[config.mk]
export PLATFORM = asap7
export DESIGN_NAME = ring_link_rx
export DESIGN_NICKNAME = d
export VERILOG_FILES = /design/src/rtl/ring_link_rx.sv
export SDC_FILE = /design/constraint.sdc
export NUM_CORES = 1
export LEC_CHECK = 0
export BUFFER_PORTS_ARGS = -buffer_cell BUFx2_ASAP7_75t_R
export CAP_MARGIN = 10
export CORE_UTILIZATION = 30
export CORNER = TC
export DETAILED_ROUTE_END_ITERATION = 8
export PLACE_DENSITY_LB_ADDON = 0.2
export SLEW_MARGIN = 40
export SYNTH_ARGS = -nofsm -noshare
export SYNTH_HDL_FRONTEND = slang
export SYNTH_SLANG_ARGS = --single-unit
[constraint.sdc]
# times in ps, capacitances in fF
create_clock -name clk -period 440 [get_ports clk]
set_input_delay 22 -clock clk [delete_from_list [all_inputs] [get_ports clk]]
set_output_delay 22 -clock clk [all_outputs]
set_load 1 [all_outputs]
[src/rtl/ring_link_rx.sv]
// ring_link_rx: ring link receive FIFO with on/off backpressure, valid/ready output and statistics.
module ring_link_rx #(
  parameter int PACKET_SIZE  = 49,
  parameter int BUFFER_SIZE  = 4,
  parameter int OFF_SLACK    = 2,
  parameter int ON_THRESHOLD = 1
) (
  input  logic                             clk,
  input  logic                             rst_n,
  input  logic [PACKET_SIZE-1:0]           link_in,
  output logic                             backpressure_wr,
  output logic [PACKET_SIZE-1:0]           out_data,
  output logic                             out_valid,
  input  logic                             out_ready,
  output logic [$clog2(BUFFER_SIZE+1)-1:0] occupancy,
  output logic [63:0]                      rx_count,
  output logic [15:0]                      drop_count,
  output logic                             overflow_err
);
  localparam int AW = BUFFER_SIZE > 1 ? $clog2(BUFFER_SIZE) : 1;
  localparam int OW = $clog2(BUFFER_SIZE + 1);
  localparam logic [AW-1:0] LAST    = AW'(BUFFER_SIZE - 1);
  localparam logic [OW-1:0] FULL    = OW'(BUFFER_SIZE);
  localparam logic [OW-1:0] OFF_LVL = OW'(BUFFER_SIZE - OFF_SLACK);
  localparam logic [OW-1:0] ON_LVL  = OW'(ON_THRESHOLD);

  typedef enum logic {ST_ON, ST_OFF} state_t;

  logic [PACKET_SIZE-1:0] mem [BUFFER_SIZE];
  logic [AW-1:0]          wr_ptr, rd_ptr;
  logic [OW-1:0]          occ_next;
  logic                   push, pop, full, accept, drop;
  state_t                 state;

  assign push      = link_in[PACKET_SIZE-1];
  assign out_valid = occupancy != '0;
  assign full      = occupancy == FULL;
  assign pop       = out_valid & out_ready;
  assign accept    = push & (~full | pop);
  assign drop      = push & full & ~pop;
  assign occ_next  = occupancy + OW'(accept) - OW'(pop);
  assign out_data  = out_valid ? mem[rd_ptr] : '0;
  assign backpressure_wr = state == ST_OFF;

  always_ff @(posedge clk)
    if (accept) mem[wr_ptr] <= link_in;

  always_ff @(posedge clk or negedge rst_n)
    if (!rst_n) begin
      wr_ptr       <= '0;
      rd_ptr       <= '0;
      occupancy    <= '0;
      rx_count     <= '0;
      drop_count   <= '0;
      overflow_err <= 1'b0;
    end else begin
      occupancy <= occ_next;
      if (accept) begin
        wr_ptr   <= wr_ptr == LAST ? '0 : wr_ptr + 1'b1;
        rx_count <= rx_count + 64'd1;
      end
      if (pop) rd_ptr <= rd_ptr == LAST ? '0 : rd_ptr + 1'b1;
      if (drop) begin
        overflow_err <= 1'b1;
        if (drop_count != 16'hFFFF) drop_count <= drop_count + 16'd1;
      end
    end

  // Thresholds are applied to post-update occupancy so OFF rises on the crossing edge.
  always_ff @(posedge clk or negedge rst_n)
    if (!rst_n) state <= ST_ON;
    else if (state == ST_ON && occ_next >= OFF_LVL) state <= ST_OFF;
    else if (state == ST_OFF && occ_next <= ON_LVL) state <= ST_ON;
endmodule

; Yosys cells after proc, flatten, opt, wreduce, memory -nomap -nowiden
; Memory sizes are Yosys's and may differ from the RTL's.
; Cells that the tools add are included.
[op_classes]
mux = 7
n_lt_le_gt_ge = 2
n_reduce_logical = 5
n_bitwise = 8
n_addsub = 6
n_eq_ne = 4
[ops]
columns = operator, count
row1 = "64-bit by 1-bit adder with 64-bit output, second input constant", 1
row2 = 49-bit two-way mux, 1
row3 = "16-bit by 1-bit adder with 16-bit output, second input constant", 1
row4 = "16-bit inequality test, second input constant", 1
row5 = "2-bit by 1-bit adder with 2-bit output, second input constant", 2
row6 = 1-bit AND, 4
row7 = "2-bit == test, second input constant", 2
row8 = 1-bit two-way mux, 4
row9 = 2-bit two-way mux, 2
row10 = 3-bit by 1-bit adder with 3-bit output, 1
row11 = "3-bit == test, second input constant", 1
row12 = "3-bit by 2-bit greater-or-equal comparator with 1-bit output, second input constant", 1
row13 = "3-bit by 1-bit less-or-equal comparator with 1-bit output, second input constant", 1
row14 = 1-bit inverter, 3
row15 = 3-bit nonzero test, 1
row16 = 3-bit by 1-bit subtractor with 3-bit output, 1
row17 = 1-bit logical AND, 2
row18 = 2-bit AND reduction, 1
row19 = 2-bit nonzero test, 1
row20 = 1-bit bitwise OR, 1
[totals]
register_bits = 89
mem_count = 1
ram_bits = 196
in_bits = 52
[memory_table]
columns = memory, words, width, read_ports, rd_ports_with_merged_regs, wr, line
row1 = mem, 4, 49, 1, 0, 1, 29  ; logic [PACKET_SIZE-1:0] mem [BUFFER_SIZE];

; Longest topological paths before layout
; Gate-level depths: netlist of the first run.
[depth]
ltp_word = 10
ltp_mapped = 10
depth_no_buf = 6

; Least setup slack after synthesis of the first run
; OpenSTA, ideal clock, no wires.
[synth_timing]
kind = register to register
startpoint = reg rx_count[19]
endpoint = reg rx_count[60]
path_stages_with_launch = 8
path_buffers = 1
required_time_ps = 415.1
t_arrival_ps = 352.7
setup_time_ps = 24.9
slack_ps = 62.4
period_less_slack_ps = 377.6
path_cell_list = DFFASRHQNx1 OR5x1 OR5x1 OR5x1 OR4x1 BUFx6f OR5x1 XNOR2x1
[synth_between]
elab_chain_len = 1
[synth_rtl]
columns = element, line
row1 = start: declaration, 16  ; output logic [63:0] rx_count,
row2 = start signal: assignment, 60  ; rx_count <= rx_count + 64'd1;
row3 = 64-bit by 1-bit adder with 64-bit output, 60
; No other way between the ends.
; A chain may end at the register's enable or synchronous reset.

; Final worst setup path of the first run
[layout_timing]
startpoint = reg rx_count[18]
endpoint = reg rx_count[60]
; The elaborated chain is that of the path after synthesis.

==> reports/qor.txt, run 1 <==
CTS root buffer: BUFx8
first-pass iteration count of the detailed router: 4
total global routing overflow: 0
top-area cell type share of the netlist area: 0.294
Starting Density: 0.302
Final #Nets: 1936
DRT iter0 DRCs: 318
Peak Freq: 2410 MHz
library cells used by synthesis: 27
Clock power frac: 0.165
Total GRT Usage: 0.0684
CP Capture Type: flip-flop
Max Clock Skew: 8.63 ps
ANT cells: 0
VDD IR max: 8.36 mV
CTS max path bufs: 3
GR Util M3: 0.136
crit path kind: reg -> reg
cell area after synthesis: 195 µm²
placed inst area: 215 µm²
CTS Buf Count: 18
Setup Viol. Count Final: 0
CTS tree: done
Port Buffers: 186
crit path cell chain: OR5x1 > OR5x1 > OR5x1 > OR4x1 > OR5x1 > XNOR2x1
WL/cell: 2.04 µm
setup_tns: 0 ps
min Tclk post-route: 415 ps
Yosys reg bits: 285
Antenna Nets Post-Route: 0
Post-CTS Setup Bufs: 0
crit-path max cell delay: 75 ps
Tcrit/Tclk final: 0.944
sequential area share after synthesis: 0.467
Clk Latency, worst-skew pair: 88 ps
Max Slew Vio Count: 0
R2R Path Start: rx_count[18]
Sw Ratio: 0.332
routability cong.: 0.542
Chip Height: 27.5 µm
RSZ-0062 raised after global routing: false
Synth Instances: 1458
synth warn: 1
Pwr Density: 16500 nW/µm²
Clk pin slew, worst setup/hold paths: 18 ps
flop-to-flop setup slack: 25 ps
Slew HR: 0.477
detailed placement HPWL: 2670 µm
first-pass GRT wire length: 6800 µm
M4 usage: 0.0157
Sink Count: 285
total number of vias: 13.7k
DIE AREA: 755 µm²
Synth area leaders: DFFHQNx1, DFFASRHQNx1, NOR2x1
critical path's slowest cell: OR4x1
CP required: 508 ps
Critical Path Start Type: flip-flop
fraction of final layout cells sized beyond drive strength 1: 0.367
IO Pins: 187
row count: 94
Switch Pwr: 1.30 mW
Die Wd: 27.5 µm
number of global-route vias before repair: 12.9k
DRC viols: 0
min-delay worst type: in -> async
Seq pwr share: 0.383
wirelength, routed: 4350 µm
Least-Margin Pin Slew: 168 ps
M2 Use GR: 0.167
Logic pwr share: 0.451
post-CTS sizing: 0
Yosys top cell by area: DFFHQNx1
status: completed
internal power: 2.62 mW
cell area after layout: 238 µm²
htree depth: 1
area added between synthesis and finish: 22.5%
core region area: 646 µm²
Leak: 181 nW
Fin. Hold Viols: 0
max-cap viol count: 0
DR vias/cell: 6.41
crit path DAT: 484 ps
syn_area_per_cell: 0.134 µm²
pin count of the biggest net entering global routing: 101
largest fanout on the critical path: 10
filler cell count in the final layout: 3187
global route hottest layer: M2
Critical Path Start: rx_count[18]
CP most frequent cell: OR5x1
-- power by group through the flow --
stage / sequential, mW / clock, mW / combinational, mW
final: 1.50 / 0.649 / 1.77
after CTS: 1.51 / 0.664 / 1.78
after floorplan: 1.50 / 0 / 1.35
after global routing: 1.52 / 0.685 / 1.89
after global placement: 1.53 / 0 / 1.66
after detailed placement: 1.53 / 0 / 1.67
-- stage by stage --
stage | power (mW) | std cells | utilization | setup WS, ps | hold WS, ps
global placement | 3.18 | 1896 | 0.333 | 30.5 | 49.3
CTS | 3.94 | 2128 | 0.368 | 28.0 | 1.83
floorplan | 2.85 | 1546 | - | 62.4 | 0.837
global route | 4.09 | 2132 | 0.369 | 14.0 | 0.890
detailed placement | 3.19 | 1896 | 0.333 | 25.8 | 47.8
finish | 3.92 | 2132 | 0.369 | 24.6 | 1.22
-- cell usage after synthesis, drive strengths merged --
library cell and count:
NOR2 206, NOR3 2, OR2 21, INV 191
AOI21 2, AND2 10, DFFASRHQN 89, AND3 6
BUF 91, OR5 21, OA211 100, TIEHI 1
AND4 4, XNOR2 72, OA21 53, AOI22 1
OR4 41, DFFHQN 196, OAI21 10, OR3 43
NAND2 101, AND5 1, AO21 196
-- registers in the layout, indices dropped and copies added (netlist names) --
register and flops:
backpressure_wr 1, drop_count 16, mem 196, occupancy 3
overflow_err 1, rd_ptr 2, rx_count 64, wr_ptr 2
-- logic make-up (layout without fill, tap and decap cells) --
family | Yosys count | count (layout) | share of synthesized area
XOR/XNOR | 72 | 72 | 0.0596
AND/OR/NAND/NOR | 456 | 456 | 0.212
AO/OA/AOI/OAI | 362 | 362 | 0.184
other | 1 | 89 | 0.000225
flip-flops | 285 | 285 | 0.467
buffers and inverters | 282 | 632 | 0.0775
-- placed cells by master (no fill, tap or decap), drive strengths merged --
cell type,synthesis,layout
BUF,91,437
NOR2,206,206
AO21,196,196
DFFHQN,196,196
INV,191,195
NAND2,101,101
OA211,100,100
DFFASRHQN,89,89
TIEHI,1,89
XNOR2,72,72
OA21,53,53
OR3,43,43
OR4,41,41
OR5,21,21
OR2,21,21
OAI21,10,10
AND2,10,10
AND3,6,6
AND4,4,4
NOR3,2,2
AOI21,2,2
AOI22,1,1
AND5,1,1
-- per-layer routing --
metal  wire [µm]  up-vias  part of all wire
M1             -     5528                 -
M2          1900     7477              0.44
M3          2050      538              0.47
M4           273      123             0.063
M5           125        0             0.029
M6             0        0                 0
M7             0        -                 0
-- path summary, 6_finish.rpt --
| kind | endpoint | cells past startpoint |
|---|---|---|
| max | rx_count[60] | 6 |
| min | rx_count[40] | 5 |
| max reg2reg | rx_count[60] | 6 |
| min reg2reg | overflow_err | 1 |
| max in group asynchronous | rx_count[10] | 5 |
| min in group clk | mem[3][39] | 5 |
-- timing repair --
action,CTS,global route
endpoints found under the hold margin,246,3
setup endpoints to repair,0,0
hold buffers,200,2
-- critical path, delay by kind of cell (launching register included) --
kind / cells / cell delay [ps]
DFF: 1 / 72
xor gates and xnor gates: 1 / 14
and+or+nand+nor: 5 / 303
-- layout make-up --
type	count	area (µm²)	area share
tie cells	89	3.89	0.0163
well taps	236	6.88	0.0289
clock buffers	28	7.52	0.0315
multi-input cells	890	88.7	0.372
flip-flops and latches	285	90.9	0.381
inverters	191	8.38	0.0352
clock inverters	4	0.335	0.00141
repair buffers	409	31.8	0.134
Note: power is estimated with default switching activity, not from simulation.
==> run 2, diff against run 1 <==
==> constraint.sdc (replaced) <==
# times in ps, capacitances in fF
create_clock -name clk -period 340 [get_ports clk]
set_input_delay 17 -clock clk [delete_from_list [all_inputs] [get_ports clk]]
set_output_delay 17 -clock clk [all_outputs]
set_load 2 [all_outputs]
==> run 2 against run 1 <==
Against the previous run:
- the flow now finishes with violations (negative setup slack)
- first-iteration DRC count grew 9.7%
- die area unchanged
- worst hold slack improved by 1.7 ps
- clock skew rose by 1.5 ps
- global-route usage grew 0.47 points
- clock power is 23% higher
- largest cell class unchanged
- highest routed layer unchanged
==> reports/qor.txt, run 2 (synthesized netlist as in run 1, its figures left out) <==
total global routing overflow: 0
most frequent cells in the layout: BUFx2, NOR2x1, AO21x1, DFFHQNx1, INVx1
CTS max path bufs: 3
Sw Ratio: 0.334
max reg flops: 196
Max Clock Skew: 10.2 ps
total number of vias: 14.5k
Top reg by flops: mem
cell area after layout: 260 µm²
Critical Path Start Type: flip-flop
final std cells w/o fill: 2231
detailed placement HPWL: 2860 µm
CP Capture Type: flip-flop
Final #Nets: 2035
Least-Margin Pin Slew: 150 ps
Pwr Density: 22300 nW/µm²
Antenna Nets Post-Route: 0
WHS: 2.91 ps
first-pass GRT wire length: 7160 µm
DP Cell Count: 1965
Place WS: -28.4 ps
min-delay worst type: in -> reg
placed inst area: 222 µm²
Final Worst Setup Slack: -23.2 ps
max-cap viol count: 0
ANT cells: 0
Total GRT Usage: 0.0731
htree depth: 1
CP required: 410 ps
IO Pins: 187
Logic pwr share: 0.529
Port Buffers: 186
CTS Buf Count: 19
Die Wd: 27.5 µm
Slew HR: 0.532
Tcrit/Tclk final: 1.07
Clk Latency, worst-skew pair: 90 ps
routability cong.: 0.550
CTS tree: done
core region area: 646 µm²
first-pass iteration count of the detailed router: 4
Setup Viol. Count Final: 32
internal power: 3.87 mW
Leak: 221 nW
DRT iter0 DRCs: 349
crit path kind: reg -> reg
crit path DAT: 433 ps
VDD IR max: 5.83 mV
wirelength, routed: 5110 µm
commonest non-fill, non-tap cell in the layout: BUFx2
Seq pwr share: 0.333
WL/cell: 2.29 µm
largest fanout on the critical path: 4
Tot Pwr: 5.81 mW
Peak Freq: 2750 MHz
DIE AREA: 755 µm²
CTS root buffer: BUFx8
Clock power frac: 0.138
Fin. Hold Viols: 0
pin count of the biggest net entering global routing: 51
Regs by FF count: mem: 196 flops, rx_count: 64 flops, drop_count: 16 flops
Max Slew Vio Count: 0
status: complete, but fails checks
Sink Count: 285
Clk pin slew, worst setup/hold paths: 20 ps
DRC viols: 0
number of global-route vias before repair: 13.4k
Starting Density: 0.302
failing checks: negative setup slack
Switch Pwr: 1.94 mW
min Tclk post-route: 363 ps
DR vias/cell: 6.50
RSZ-0062 raised after global routing: true
row count: 94
area added between synthesis and finish: 33.4%
fraction of final layout cells sized beyond drive strength 1: 0.406
Chip Height: 27.5 µm
[run 2: cell count changes in the layout (fill, tap and decap cells not counted), sizes merged]
cell / delta
CKINVDC: +1
BUF: +100
INV: -2
[run 2: power groups by stage]
stage / combinational, mW / clock [mW] / sequential, mW
after floorplan: 1.83 / 0 / 1.95
after global placement: 2.32 / 0 / 1.96
after detailed placement: 2.33 / 0 / 1.96
after CTS: 2.65 / 0.814 / 1.93
after global routing: 3.23 / 0.843 / 1.96
final: 3.07 / 0.801 / 1.93
[run 2: routing by layer]
metal | track usage | vias up | wire length, µm | part of all wire
M4 | 0.0191 | 131 | 348 | 0.068
M1 | - | 5726 | - | -
M3 | 0.147 | 581 | 2440 | 0.48
M6 | 0 | 0 | 0 | 0
M5 | 0.0142 | 0 | 119 | 0.023
M2 | 0.176 | 8070 | 2200 | 0.43
M7 | 0 | - | 0 | 0
[run 2: what timing repair did]
action	in CTS	in global routing
cloned	10	25
hold buffers	156	3
hold endpoints to repair	241	6
resized for setup	78	131
setup buffers	20	22
setup endpoints to repair	77	234
pin swaps	28	49
[run 2: per-stage QoR]
step	util	TNS, ps
2_1_floorplan	-	-214
3_3_place_gp	0.344	-244
3_5_place_dp	0.344	-302
4_1_cts	0.383	-548
5_1_grt	0.402	-1017
6_report	0.402	-328
[run 2: final timing paths]
path	start	endpoint	slack [ps]	cells past startpoint
hold reg to reg	overflow_err	overflow_err	56	1
setup reg to reg	rx_count[19]	rx_count[42]	-23	7
min in group asynchronous	rst_n	rx_count[25]	15	6
hold / removal	link_in[36]	mem[2][36]	3	5
setup / recovery	rx_count[19]	rx_count[42]	-23	7
max in group asynchronous	rst_n	drop_count[1]	271	7
[run 2: critical path, stage by stage, from the launching register on]
cell and delay, ps:
DFFASRHQNx1 63, OR5x1 54, OR5x1 52, OR5x1 40
OR4x1 46, BUFx3 30, OR3x1 29, XNOR2x2 29
[run 2: cell type report]
| class | instances | area, µm² |
|---|---|---|
| clock buffer | 30 | 7.13 |
| clock inverter | 3 | 0.496 |
| fill | 3206 | 386 |
| inverter | 191 | 8.40 |
| multi-input combinational | 890 | 89.6 |
| sequential | 285 | 90.9 |
| tap | 236 | 6.88 |
| tie | 89 | 3.89 |
| timing repair buffer | 507 | 52.5 |
==> run 3, diff against run 2 <==
--- a/config.mk
+++ b/config.mk
@@ -10,7 +10,8 @@
 export CORE_UTILIZATION = 30
 export CORNER = TC
 export DETAILED_ROUTE_END_ITERATION = 8
-export PLACE_DENSITY_LB_ADDON = 0.2
+export PLACE_DENSITY = 0.61
+export SETUP_SLACK_MARGIN = 40.0
 export SLEW_MARGIN = 40
 export SYNTH_ARGS = -nofsm -noshare
 export SYNTH_HDL_FRONTEND = slang
==> run 3 against run 2 <==
Against the previous run:
- the run still ends with negative setup slack unresolved
- cell area is 9.2% higher
- core utilization up 3.7 points
- worst hold slack gained 1.8 ps
- clock power up 3.6%
- clock-buffer cell count down 4
- critical path depth stayed put
- largest cell class is now multi-input gates
- highest routed layer unchanged
==> reports/qor.txt, run 3 (synthesized netlist as in run 1, its figures left out) <==
IO Pins: 187
Chip Height: 27.5 µm
crit path DAT: 431 ps
crit path cell chain: OR5x1 > OR5x1 > OR5x1 > OR4x1 > BUFx6f > OR5x1 > XNOR2x1
row count: 94
min Tclk post-route: 364 ps
most frequent cells in the layout: BUFx2, AO21x1, DFFHQNx1
flop-to-flop setup slack: -24 ps
DRT iter0 DRCs: 316
total global routing overflow: 0
total number of vias: 15.6k
Pwr Density: 22400 nW/µm²
Die Wd: 27.5 µm
Clk Latency, worst-skew pair: 88 ps
min-delay worst type: in -> async
CTS root buffer: BUFx8
first-pass GRT wire length: 7730 µm
DR vias/cell: 6.75
Final Worst Setup Slack: -24.0 ps
max-cap viol count: 0
crit path kind: reg -> reg
Seq pwr share: 0.320
area added between synthesis and finish: 45.7%
first-pass iteration count of the detailed router: 4
largest fanout on the critical path: 9
CP required: 407 ps
CP most frequent cell: OR5x1
Leak: 264 nW
critical path's slowest cell: DFFASRHQNx1
RSZ-0062 raised after global routing: true
Logic pwr share: 0.549
Switch Pwr: 2.19 mW
Clock power frac: 0.131
failing checks: negative setup slack
Tot Pwr: 6.34 mW
VDD IR max: 8.61 mV
max reg flops: 196
fraction of final layout cells sized beyond drive strength 1: 0.505
CTS max path bufs: 3
Total GRT Usage: 0.0791
ANT cells: 0
WL/cell: 2.38 µm
Fin. Hold Viols: 0
pin count of the biggest net entering global routing: 65
Antenna Nets Post-Route: 0
number of global-route vias before repair: 14.0k
CTS tree: done
wirelength, routed: 5500 µm
Max Slew Vio Count: 0
CTS Buf Count: 18
Regs by FF count: mem: 196 flops, rx_count: 64 flops, drop_count: 16 flops
Least-Margin Pin Slew: 177 ps
placed inst area: 222 µm²
htree depth: 1
filler cell count in the final layout: 2926
Peak Freq: 2750 MHz
Top reg by flops: mem
commonest non-fill, non-tap cell in the layout: BUFx2
Sink Count: 285
detailed placement HPWL: 2870 µm
DRC viols: 0
Final #Nets: 2118
DIE AREA: 755 µm²
routability cong.: 0.549
core region area: 646 µm²
Clk pin slew, worst setup/hold paths: 17 ps
Tcrit/Tclk final: 1.07
Slew HR: 0.446
internal power: 4.15 mW
cell area after layout: 284 µm²
CP Capture Type: flip-flop
Sw Ratio: 0.346
Setup Viol. Count Final: 69
Starting Density: 0.302
Critical Path Start Type: flip-flop
Port Buffers: 186
status: complete, but fails checks
crit-path max cell delay: 63 ps
Max Clock Skew: 8.21 ps
## run 3: path summary, 6_finish.rpt
path                         startpoint        endpoint  cells after the start
max                        rx_count[20]    rx_count[60]                      7
min                               rst_n    rx_count[14]                      6
max reg2reg                rx_count[20]    rx_count[60]                      7
min reg2reg                overflow_err    overflow_err                      1
max in group asynchronous         rst_n  drop_count[13]                      7
min in group clk            link_in[43]      mem[2][43]                      5
## run 3: final cells by class
type / instances / area (µm²) / area share
well taps: 236 / 6.88 / 0.0243
clock buffers: 26 / 7.20 / 0.0254
repair buffers: 589 / 66.4 / 0.234
inverters: 191 / 8.47 / 0.0299
multi-input cells: 892 / 99.4 / 0.350
clock inverters: 6 / 0.510 / 0.00180
flip-flops and latches: 285 / 90.9 / 0.320
tie cells: 89 / 3.89 / 0.0137
## run 3: stage by stage
step / setup WS, ps / TNS (ps) / instances / util / hold slack [ps]
final: -24.0 / -507 / 2314 / 0.439 / 4.70
after global routing: -25.1 / -1319 / 2314 / 0.439 / -0.00950
after CTS: -20.6 / -554 / 2238 / 0.403 / 0.0115
after detailed placement: -44.3 / -443 / 1965 / 0.344 / 46.9
after global placement: -40.4 / -364 / 1965 / 0.344 / 47.0
after floorplan: -29.3 / -207 / 1546 / - / -4.16
## run 3: routing by layer
layer | part of all wire | track usage | wire length [µm]
M6 | 0 | 0 | 0
M2 | 0.40 | 0.195 | 2190
M3 | 0.48 | 0.156 | 2640
M5 | 0.020 | 0.0125 | 112
M4 | 0.10 | 0.0218 | 552
M7 | 0 | 0 | 0
## run 3: critical path, delay by kind of cell (launching register included)
kind,cells,cell delay (ps)
xor+xnor,1,14
flops,1,63
buf+inv,1,23
simple gates,5,238
## run 3: timing repair
item / CTS / global route
setup buffers: 49 / 36
hold endpoints to repair: 288 / 10
hold buffers: 153 / 4
cloned: 39 / 36
pin swaps: 55 / 64
endpoints found under the setup margin: 200 / 284
## run 3: power by group through the flow
stage / clock network [mW] / logic (mW) / registers, mW
after global placement: 0 / 2.29 / 1.96
final: 0.830 / 3.48 / 2.03
after floorplan: 0 / 1.83 / 1.95
after CTS: 0.838 / 3.01 / 1.95
after global routing: 0.866 / 3.62 / 2.06
after detailed placement: 0 / 2.31 / 1.96
